### src/rtl/des_ctrl_pkg.sv
// rtl/des_ctrl_pkg.sv - shared constants for the iterative DES round controller
package des_ctrl_pkg;

  typedef logic [2:0] ctrl_state_t;

  localparam int DES_ROUNDS = 16;

  localparam logic MODE_ENC = 1'b0;
  localparam logic MODE_DEC = 1'b1;

  localparam ctrl_state_t ST_IDLE  = 3'd0;
  localparam ctrl_state_t ST_LOAD  = 3'd1;
  localparam ctrl_state_t ST_ROUND = 3'd2;
  localparam ctrl_state_t ST_FINAL = 3'd3;
  localparam ctrl_state_t ST_DONE  = 3'd4;

endpackage

### src/rtl/des_shift_sched.sv
// rtl/des_shift_sched.sv - per-round C/D rotate amount for encrypt and decrypt
module des_shift_sched #(
  parameter int IDX_W = 4
) (
  input  logic [IDX_W-1:0] i_round_idx,
  input  logic             i_decrypt,
  output logic [1:0]       o_shift_amt
);

  logic w_single;

  assign w_single = (i_round_idx == IDX_W'(0)) || (i_round_idx == IDX_W'(1)) ||
                    (i_round_idx == IDX_W'(8)) || (i_round_idx == IDX_W'(15));

  // Decrypt starts from the unrotated PC1 value, so its first round does not rotate.
  always_comb begin
    o_shift_amt = 2'd2;
    if (i_decrypt && (i_round_idx == IDX_W'(0))) begin
      o_shift_amt = 2'd0;
    end else if (w_single) begin
      o_shift_amt = 2'd1;
    end
  end

endmodule

### src/rtl/des_round_sequencer.sv
// rtl/des_round_sequencer.sv - load/16-round/final sequencer for a single-round DES datapath
module des_round_sequencer
  import des_ctrl_pkg::*;
#(
  parameter int ROUNDS = DES_ROUNDS,
  parameter int IDX_W  = 4
) (
  input  logic             i_clk,
  input  logic             i_rst_n,
  input  logic             i_start,
  input  logic             i_mode_decrypt,
  input  logic             i_abort,
  input  logic             i_step_mode,
  input  logic             i_step,
  input  logic             i_result_ack,
  output logic             o_busy,
  output logic             o_done,
  output logic             o_dp_load,
  output logic             o_dp_round_en,
  output logic             o_dp_final,
  output logic [1:0]       o_ks_shift_amt,
  output logic             o_ks_shift_right,
  output logic [IDX_W-1:0] o_round_idx
);

  ctrl_state_t      r_state;
  logic [IDX_W-1:0] r_round;
  logic             r_mode;

  logic             w_advance;
  logic             w_in_round;
  logic             w_last;
  logic [1:0]       w_sched_amt;

  assign w_advance  = i_step_mode ? i_step : 1'b1;
  assign w_in_round = (r_state == ST_ROUND);
  assign w_last     = (r_round == IDX_W'(ROUNDS - 1));

  always_ff @(posedge i_clk or negedge i_rst_n) begin
    if (!i_rst_n) begin
      r_state <= ST_IDLE;
      r_round <= '0;
      r_mode  <= MODE_ENC;
    end else if (i_abort) begin
      r_state <= ST_IDLE;
      r_round <= '0;
      r_mode  <= MODE_ENC;
    end else begin
      case (r_state)
        ST_IDLE: begin
          if (i_start) begin
            r_state <= ST_LOAD;
            r_mode  <= i_mode_decrypt;
            r_round <= '0;
          end
        end
        ST_LOAD: begin
          r_state <= ST_ROUND;
          r_round <= '0;
        end
        ST_ROUND: begin
          if (w_advance) begin
            if (w_last) begin
              r_state <= ST_FINAL;
              r_round <= '0;
            end else begin
              r_round <= r_round + IDX_W'(1);
            end
          end
        end
        ST_FINAL: begin
          r_state <= ST_DONE;
        end
        ST_DONE: begin
          // Mode clears here so ks_shift_right reads 0 whenever the controller is idle.
          if (i_result_ack) begin
            r_state <= ST_IDLE;
            r_mode  <= MODE_ENC;
          end
        end
        default: begin
          r_state <= ST_IDLE;
          r_round <= '0;
          r_mode  <= MODE_ENC;
        end
      endcase
    end
  end

  des_shift_sched #(
    .IDX_W(IDX_W)
  ) u_shift_sched (
    .i_round_idx(r_round),
    .i_decrypt  (r_mode),
    .o_shift_amt(w_sched_amt)
  );

  assign o_busy           = (r_state == ST_LOAD) || w_in_round || (r_state == ST_FINAL);
  assign o_done           = (r_state == ST_DONE);
  assign o_dp_load        = (r_state == ST_LOAD);
  assign o_dp_final       = (r_state == ST_FINAL);
  assign o_dp_round_en    = w_in_round && w_advance;
  assign o_ks_shift_amt   = o_dp_round_en ? w_sched_amt : 2'd0;
  assign o_ks_shift_right = r_mode;
  assign o_round_idx      = w_in_round ? r_round : '0;

endmodule

### config.mk
export PLATFORM = ihp-sg13g2
export DESIGN_NAME = des_round_sequencer
export DESIGN_NICKNAME = d
export VERILOG_FILES = /design/src/rtl/des_ctrl_pkg.sv /design/src/rtl/des_shift_sched.sv /design/src/rtl/des_round_sequencer.sv
export SDC_FILE = /design/constraint.sdc
export NUM_CORES = 1
export LEC_CHECK = 0
export ABC_AREA = 1
export BUFFER_PORTS_ARGS = -buffer_cell sg13g2_buf_2
export CAP_MARGIN = 10
export CORE_AREA = 24 24 87 90
export CTS_CLUSTER_SIZE = 8
export DETAILED_ROUTE_END_ITERATION = 6
export DIE_AREA = 0 0 111 114
export PLACE_DENSITY = 0.53
export REMOVE_ABC_BUFFERS = 1
export SYNTH_ARGS = -nofsm -noshare
export SYNTH_HDL_FRONTEND = slang
export SYNTH_SLANG_ARGS = --single-unit
### constraint.sdc
create_clock -name i_clk -period 1.14 [get_ports i_clk]
set_clock_uncertainty 0.1 [all_clocks]
set_input_delay 0.114 -clock i_clk [delete_from_list [all_inputs] [get_ports i_clk]]
set_output_delay 0.114 -clock i_clk [all_outputs]
set_load 0.02 [all_outputs]
==> results of run 1 <==
## layer usage
| metal | global-route usage, % | up-vias | part of all wire, % |
|---|---|---|---|
| Metal4 | 0 | 0 | 2.6 |
| Metal3 | 4.09 | 12 | 46 |
| Metal1 | - | 349 | - |
| Metal2 | 7.25 | 283 | 52 |
| Metal5 | 0 | - | 0 |
## repair_timing
action	4_1_cts	5_1_grt
endpoints found under the hold margin	1	0
resized for setup	2	10
endpoints found under the setup margin	2	11
pin swaps	0	0
setup buffers	0	3
hold buffers	1	0
## sequential cells by signal, summed over array words and instances, names as in the netlist
register,count
o_ks_shift_right,1
r_round,4
r_state,3
## cell type report
class | count | area [um^2]
clock buffers | 3 | 27.2
fillers | 261 | 2470
inverters | 15 | 83.5
multi-input cells | 67 | 573
flip-flops and latches | 8 | 399
repair buffers | 27 | 250
## placed cells by master (no fill, tap or decap), drive strengths merged
cell type and count:
buf 29, dlygate4sd3 1, a21oi 1, nand4 3, nand2b 1, nor2b 6
dfrbpq 8, and3 1, nand2 21, nor2 17, inv 15, nand3 14
nor3 3
## worst min-delay path: cells and delay by family
kind,cells,cell delay [ns]
buffers and inverters,1,0.07
and+or+nand+nor,2,0.12
## path summary, 6_finish.rpt
check                           start                end  slack [ns]  cells after the start
hold reg to reg            r_round[1]         r_round[1]        0.22                      2
setup reg to reg           r_state[2]         r_round[3]        0.10                      7
min in group asynchronous     i_rst_n         r_state[1]        0.12                      1
setup / recovery           r_round[1]  o_ks_shift_amt[0]        0.08                      6
hold / removal                i_abort         r_state[0]        0.08                      3
max in group asynchronous     i_rst_n         r_round[3]        0.80                      1
## stage by stage
step,cell area [um^2],setup TNS [ns],util [%]
floorplan,1030,0,-
global placement,1230,0,32.3
detailed placement,1230,0,32.3
CTS,1280,0,33.6
global route,1330,-0.0115,35.1
finish,1330,0,35.1
## cell families after synthesis
| logic type | Yosys count | share of synthesized area, % |
|---|---|---|
| AND/OR/NAND/NOR | 66 | 53.1 |
| buffers and inverters | 15 | 7.94 |
| flip-flops | 8 | 38.1 |
| AO/OA/AOI/OAI | 1 | 0.882 |
## power groups by stage
stage	Combinational, mW	Sequential, mW	Clock [mW]
detailed placement	0.151	0.430	0
global placement	0.153	0.430	0
floorplan	0.0884	0.429	0
global route	0.185	0.429	0.137
finish	0.165	0.428	0.114
CTS	0.154	0.424	0.120
==> impl_metrics.toml, run 1 <==
[routing]
ant_nets = 0
via_per_inst = 5.37
drt-total-wl_mm = 2.38
dr.pass1.iters = 4
vias = 644
wl_metal3_mm = 1.09
drt-metal2-wl_mm = 1.23
drt-initial-drc-count = 46
dr_wl_metal4_um = 61
post-route-drc-count = 0
routedWlPerCell_um = 19.9

[clock_tree]
cts.sinks = 8
cts.clk_slew.worst_paths_ns = 0.05
clkLatencyLatePin_ns = 0.15
clock_path_buffers = 2
root_buffer = "buf_2"
htree_num_levels = 1
cts_tree = "done"
cts_made_buffers = 3

[grt]
track_usage_pct = 2.73
antenna_found_initial = 0
gr-total-overflow = 0
grt_pass1_vias = 601
grt_pass1_wl_mm = 3.72
grt_max_degree = 9

[logic_synthesis]
yosysMostFrequentCell = "nand2_1"
yosysSeqAreaShare_pct = 38.1
synth.distinct_cells = 12
ys_top_cells_by_area = "dfrbpq_1 38%, nand2_1 15%, nand3_1 12%"
synthDominantCellAreaShare_pct = 38.1
synth_area_per_cell_um2 = 11.4
netlist_instances = 90
ys_warn_count = 1
synthTopCellsByCount = "21 x nand2_1, 17 x nor2_1, 15 x inv_1"
synth-seq-cells = 8
synthesis.area_um2 = 1030
synth_top_cell_by_area = "dfrbpq_1"
ys.flop_type = "dfrbpq_1"

[critical_path]
slowest_stage = "dfrbpq_2"
worstSetupEndpointType = "primary output"
slowest_delay_ns = 0.21
path_max_fanout = 4
critPathBufInv = 1
cpLargestDelayFamily = "simple AND/OR/NAND/NOR gates"
critical_path_class = "flop to primary output"
worst_setup_path_start_kind = "flop"
cp_cell_sequence = "nand2_2 > nor2_2 > nand2_1 > nand2_1 > and3_1 > buf_2"
critPathRequiredTime_ns = 0.93
cpMostUsedCell = "nand2_1"
arrival_ns = 0.85

[floorplanning]
start_util_pct = 27.1
die_area_um2 = 12700
core_area_um2 = 3800
die_y_um = 114
io_pins = 20
die_w_um = 111
taps = 0
rows = 16

[timing]
worst_slack_ns = 0.0806
holdWs_ns = 0.0825
timing.slew.headroom_pct = 92.0
finalMaxSlewViolations = 0
rsz0062_at_grt = "true"
drv_fanout = 0
hold_viol = 0
setup_viol = 0
tightest_slew_ns = 0.202
max_freq_mhz = 944
min_period_ns = 1.06
finalCritPeriodShare_pct = 92.9

[pwr]
p_seq_share_pct = 60.5
clock_power_share_pct = 16.1
power.density_nw_per_um2 = 531
cell_internal_pwr_mw = 0.531
irDropWorstVdd_v = 0.00514
combinationalPowerShare_pct = 23.4
p_sw_share_pct = 24.9
design_power_total_mw = 0.708
switching_power_mw = 0.176
leakagePower_nw = 158

[placed_design]
dp_cells = 113
pre_cts_ws_ns = 0.0719
place_hpwl_mm = 1.93
io_buffers = 19
routabilityCongestion = 0.525

[cells_and_area]
num_antenna_cells = 0
final_layout_size_suffix_gt1_share_pct = 30.0
syn_to_final_growth_pct = 29.6
instances_no_fill = 120
fin_nets = 130

[job]
drv_cap = 0

[run_status]
status = "finished clean"

[worst_hold_path]
min-delay-path-class = "primary input to flop"
(Power assumes the default switching activity.)
==> inputs of run 2 (changes only) <==
--- a/config.mk
+++ b/config.mk
@@ -12,7 +12,7 @@
 export CTS_CLUSTER_SIZE = 8
 export DETAILED_ROUTE_END_ITERATION = 6
 export DIE_AREA = 0 0 111 114
-export PLACE_DENSITY = 0.53
+export PLACE_DENSITY = 0.54
 export REMOVE_ABC_BUFFERS = 1
 export SYNTH_ARGS = -nofsm -noshare
 export SYNTH_HDL_FRONTEND = slang
==> constraint.sdc (replaced) <==
create_clock -name i_clk -period 0.9 [get_ports i_clk]
set_clock_uncertainty 0.1 [all_clocks]
set_input_delay 0 -clock i_clk [delete_from_list [all_inputs] [get_ports i_clk]]
set_output_delay 0 -clock i_clk [all_outputs]
set_load 0.02 [all_outputs]
==> impl_metrics.toml, run 2 (synthesized netlist as in run 1, its figures left out) <==
[job]
drv_cap = 0

[floorplanning]
start_util_pct = 27.1
die_y_um = 114
io_pins = 20
core_area_um2 = 3800
die_area_um2 = 12700
rows = 16
die_w_um = 111
taps = 0

[worst_hold_path]
min-delay-path-class = "primary input to flop"

[critical_path]
worst_setup_path_start_kind = "flop"
arrival_ns = 0.97
path_max_fanout = 5
critical_path_class = "flop to flop"
critPathRequiredTime_ns = 0.84
worstSetupEndpointType = "flop"

[placed_design]
io_buffers = 19
routabilityCongestion = 0.535
place_hpwl_mm = 2.19
dp_cells = 136

[run_status]
status = "complete, but fails checks"
violations = "setup timing"

[clock_tree]
clkLatencyLatePin_ns = 0.16
cts.sinks = 8
clock_path_buffers = 2
cts.clk_slew.worst_paths_ns = 0.06
cts_tree = "done"
cts_made_buffers = 3
htree_num_levels = 1
root_buffer = "buf_2"

[timing]
finalCritPeriodShare_pct = 114
tightest_slew_ns = 0.175
setup_viol = 14
holdWs_ns = 0.0379
timing.slew.headroom_pct = 93.0
min_period_ns = 1.03
tns_ns = -0.963
worst_slack_ns = -0.126
max_freq_mhz = 975
hold_viol = 0
finalMaxSlewViolations = 0
rsz0062_at_grt = "true"
drv_fanout = 0

[routing]
via_per_inst = 5.02
dr_wl_metal4_um = 39
post-route-drc-count = 0
drt-metal2-wl_mm = 1.55
dr.pass1.iters = 4
vias = 738
routedWlPerCell_um = 19.0
drt-initial-drc-count = 29
wl_metal3_mm = 1.20
ant_nets = 0
routed.top_layer = "Metal4"
drt-total-wl_mm = 2.79

[cells_and_area]
num_antenna_cells = 0
layout_commonest_cell = "buf_2"
fin_nets = 157
largest-register = "r_round"
fin_util_pct = 44.3
final_layout_size_suffix_gt1_share_pct = 36.1
syn_to_final_growth_pct = 63.7
final_cell_mix = "26 x buf_2, 20 x buf_1, 16 x nand2_1"
fillCellCount = 255
largest_reg_flops = 4
instances_no_fill = 147

[pwr]
leakagePower_nw = 140
irDropWorstVdd_v = 0.00381
power.density_nw_per_um2 = 607

[grt]
gr-total-overflow = 0
grt_pass1_vias = 747
track_usage_pct = 3.20
grt_pass1_wl_mm = 4.44
grt_max_degree = 9
antenna_found_initial = 0
run 2: changes by cell type in the layout (fill, tap and decap cells not counted), moves of 2 or more:
cell,before,now
buf_1,4,20
buf_2,24,26
buf_8,0,6
dlygate4sd3_1,1,3
nand2_1,20,16
nand2_2,1,5
nor2_1,13,11
nor2_2,4,6
run 2: layout make-up:
type / instances / area, um^2 / share of cell area [%]
clock buffer: 3 / 27.2 / 1.62
inverter: 15 / 83.5 / 4.96
multi-input combinational: 67 / 599 / 35.6
timing repair buffer: 54 / 573 / 34.1
sequential: 8 / 401 / 23.8
run 2: repair_timing:
item	CTS	global route
hold endpoints to repair	2	4
hold buffers	2	1
setup buffers	4	4
resized for setup	19	15
pin swaps	5	2
setup endpoints to repair	18	19
run 2: worst max-delay path, cell delays in order (launching register included):
cell and delay (ns):
dfrbpq_2 0.22, buf_2 0.10, buf_1 0.09, nand4_1 0.15, nand3_1 0.11, inv_1 0.05
nand2b_1 0.04, nand2_1 0.05
run 2: report_power, final:
group | total, mW | internal (mW) | switching (mW)
Clock | 0.150 | 0.0661 | 0.0837
Combinational | 0.331 | 0.177 | 0.154
Sequential | 0.540 | 0.520 | 0.0202
Total | 1.02 | 0.763 | 0.258
run 2: worst paths after layout:
kind / startpoint / endpoint / slack (ns) / cells past startpoint
worst max-delay path: r_state[2] / o_ks_shift_right / -0.13 / 7
worst min-delay path: i_result_ack / r_state[2] / 0.04 / 5
max in group asynchronous: i_rst_n / o_ks_shift_right / 0.30 / 2
min in group asynchronous: i_rst_n / r_state[1] / 0.37 / 2
worst max register to register: r_state[2] / o_ks_shift_right / -0.13 / 7
worst min register to register: o_ks_shift_right / o_ks_shift_right / 0.23 / 2
run 2: stage by stage:
step,area [um^2],worst slack [ns],power (mW)
3_5_place_dp,1400,-0.115,0.772
2_1_floorplan,1030,-0.0865,0.656
5_1_grt,1680,-0.185,1.08
3_3_place_gp,1400,-0.0996,0.769
4_1_cts,1590,-0.0946,0.994
6_report,1680,-0.126,1.02
run 2: metal layers:
metal / vias to the layer above / global-route usage, %
Metal1: 402 / -
Metal2: 332 / 8.56
Metal3: 4 / 4.75
Metal4: 0 / 0
Metal5: - / 0
==> inputs of run 3 (changes only) <==
--- a/config.mk
+++ b/config.mk
@@ -6,13 +6,13 @@
 export NUM_CORES = 1
 export LEC_CHECK = 0
 export ABC_AREA = 1
-export BUFFER_PORTS_ARGS = -buffer_cell sg13g2_buf_2
 export CAP_MARGIN = 10
 export CORE_AREA = 24 24 87 90
 export CTS_CLUSTER_SIZE = 8
 export DETAILED_ROUTE_END_ITERATION = 6
 export DIE_AREA = 0 0 111 114
-export PLACE_DENSITY = 0.54
+export DONT_BUFFER_PORTS = 1
+export PLACE_DENSITY = 0.48
 export REMOVE_ABC_BUFFERS = 1
 export SYNTH_ARGS = -nofsm -noshare
 export SYNTH_HDL_FRONTEND = slang
==> impl_metrics.toml, run 3 (synthesized netlist as in run 1, its figures left out) <==
[grt]
grt_pass1_wl_mm = 4.36
antenna_found_initial = 0
grt_max_degree = 9
grt_pass1_vias = 730
track_usage_pct = 3.11
gr-total-overflow = 0

[clock_tree]
clkLatencyLatePin_ns = 0.15
cts_made_buffers = 3
cts_tree = "done"
cts.clk_slew.worst_paths_ns = 0.05
root_buffer = "buf_2"
cts.sinks = 8
clock_path_buffers = 2
htree_num_levels = 1

[critical_path]
r2r_end = "o_ks_shift_right"
cpLargestDelayFamily = "simple AND/OR/NAND/NOR gates"
slowest_stage = "dfrbpq_2"
path_max_fanout = 4
r2r-start = "r_state[2]"
slowest_delay_ns = 0.21
cpMostUsedCell = "nand3_1"
critPathRequiredTime_ns = 0.85
worstSetupEndpointType = "flop"
critPathBufInv = 2
rrSetupSlack_ns = -0.12
reg2reg_depth = 7
arrival_ns = 0.97
cp_cell_sequence = "nor3_2 > nand3_1 > buf_1 > nand3_1 > inv_1 > nand2b_1 > nand2_1"
critical_path_class = "flop to flop"
worst_setup_path_start_kind = "flop"

[pwr]
clock_power_share_pct = 14.7
p_sw_share_pct = 25.9
irDropWorstVdd_v = 0.00247
design_power_total_mw = 0.994
leakagePower_nw = 145
combinationalPowerShare_pct = 30.6
cell_internal_pwr_mw = 0.736
power.density_nw_per_um2 = 602
switching_power_mw = 0.257
p_seq_share_pct = 54.7

[routing]
ant_nets = 0
drt-initial-drc-count = 37
drt-total-wl_mm = 2.79
via_per_inst = 5.21
routedWlPerCell_um = 19.4
post-route-drc-count = 0
dr.pass1.iters = 4
vias = 750

[timing]
finalCritPeriodShare_pct = 114
tightest_slew_ns = 0.256
drv_fanout = 0
worst_slack_ns = -0.123
rsz0062_at_grt = "true"
setup_viol = 14
timing.slew.headroom_pct = 89.8
hold_viol = 0
tns_ns = -0.954
min_period_ns = 1.02
finalMaxSlewViolations = 0
max_freq_mhz = 977

[floorplanning]
core_area_um2 = 3800
die_w_um = 111
io_pins = 20
start_util_pct = 27.1
taps = 0
rows = 16
die_y_um = 114
die_area_um2 = 12700

[worst_hold_path]
min-delay-start = "i_abort"
hold_path_depth = 4
min-delay-path-class = "primary input to flop"
whs_endpoint = "r_state[2]"

[placed_design]
dp_cells = 127
place_hpwl_mm = 2.15
routabilityCongestion = 0.515
io_buffers = 0

[cells_and_area]
final_layout_size_suffix_gt1_share_pct = 29.9
fin_util_pct = 43.4
largest-register = "r_round"
final_cell_mix = "33 x buf_1, 16 x nand2_1, 14 x nand3_1"
num_antenna_cells = 0
layout_commonest_cell = "buf_1"
syn_to_final_growth_pct = 60.5
largest_reg_flops = 4
fillCellCount = 240
fin_nets = 154
instances_no_fill = 144

[job]
drv_cap = 0

[run_status]
violations = "setup timing"
status = "complete, but fails checks"
[run 3: changes by cell type in the layout (fill, tap and decap cells not counted), moves of 2 or more]
| cell | delta |
|---|---|
| buf_1 | +13 |
| nor2_1 | -3 |
| nor2_2 | +3 |
| buf_2 | -16 |
| inv_1 | -2 |
[run 3: cell type report]
cell class / instances / area, um^2 / area share, %
clock buffer: 3 / 27.2 / 1.65
timing repair buffer: 51 / 515 / 31.2
inverter: 15 / 90.7 / 5.49
sequential: 8 / 399 / 24.2
multi-input combinational: 67 / 619 / 37.5
[run 3: power groups by stage]
stage	combinational [mW]	clock, mW	sequential [mW]
global placement	0.207	0	0.545
global route	0.331	0.173	0.545
detailed placement	0.207	0	0.545
finish	0.304	0.146	0.543
floorplan	0.112	0	0.544
CTS	0.264	0.154	0.542
[run 3: repair_timing]
item / CTS / global route
gates resized for setup: 28 / 13
pin swaps: 4 / 4
hold endpoints to repair: 11 / 0
hold buffers: 4 / 0
gates cloned: 0 / 0
setup buffers: 11 / 4
endpoints found under the setup margin: 16 / 19
[run 3: how the worst max path moves through the flow]
| stage | depth (start not counted) | endpoint | slack [ns] | startpoint |
|---|---|---|---|---|
| final | 7 | o_ks_shift_right | -0.12 | r_state[2] |
| after global routing | 5 | r_round[3] | -0.21 | r_state[2] |
| after CTS | 5 | r_round[3] | -0.09 | r_state[2] |
| after detailed placement | 7 | r_round[3] | -0.13 | r_state[2] |
| after global placement | 7 | r_round[3] | -0.16 | r_state[0] |
| after floorplan | 4 | o_ks_shift_amt[1] | -0.09 | r_state[2] |
[run 3: layer usage]
| metal | part of all wire [%] | wire length [um] | vias up | global-route usage (%) |
|---|---|---|---|---|
| Metal1 | - | - | 401 | - |
| Metal3 | 42 | 1170 | 19 | 4.40 |
| Metal2 | 55 | 1530 | 330 | 8.64 |
| Metal5 | 0 | 0 | - | 0 |
| Metal4 | 3.2 | 88 | 0 | 0 |
[run 3: tightest hold or removal path: stages]
cell	delay [ns]
inv_1	0.07
nand3_1	0.08
buf_1	0.07
nand2_1	0.05
[run 3: metrics by stage]
| stage | worst slack, ns | hold slack (ns) | area [um^2] |
|---|---|---|---|
| 6_report | -0.123 | 0.0471 | 1650 |
| 5_1_grt | -0.206 | 0.0736 | 1650 |
| 4_1_cts | -0.0937 | 0.0294 | 1570 |
| 3_5_place_dp | -0.127 | -0.0422 | 1310 |
| 3_3_place_gp | -0.155 | -0.0429 | 1310 |
| 2_1_floorplan | -0.0865 | -0.0473 | 1030 |
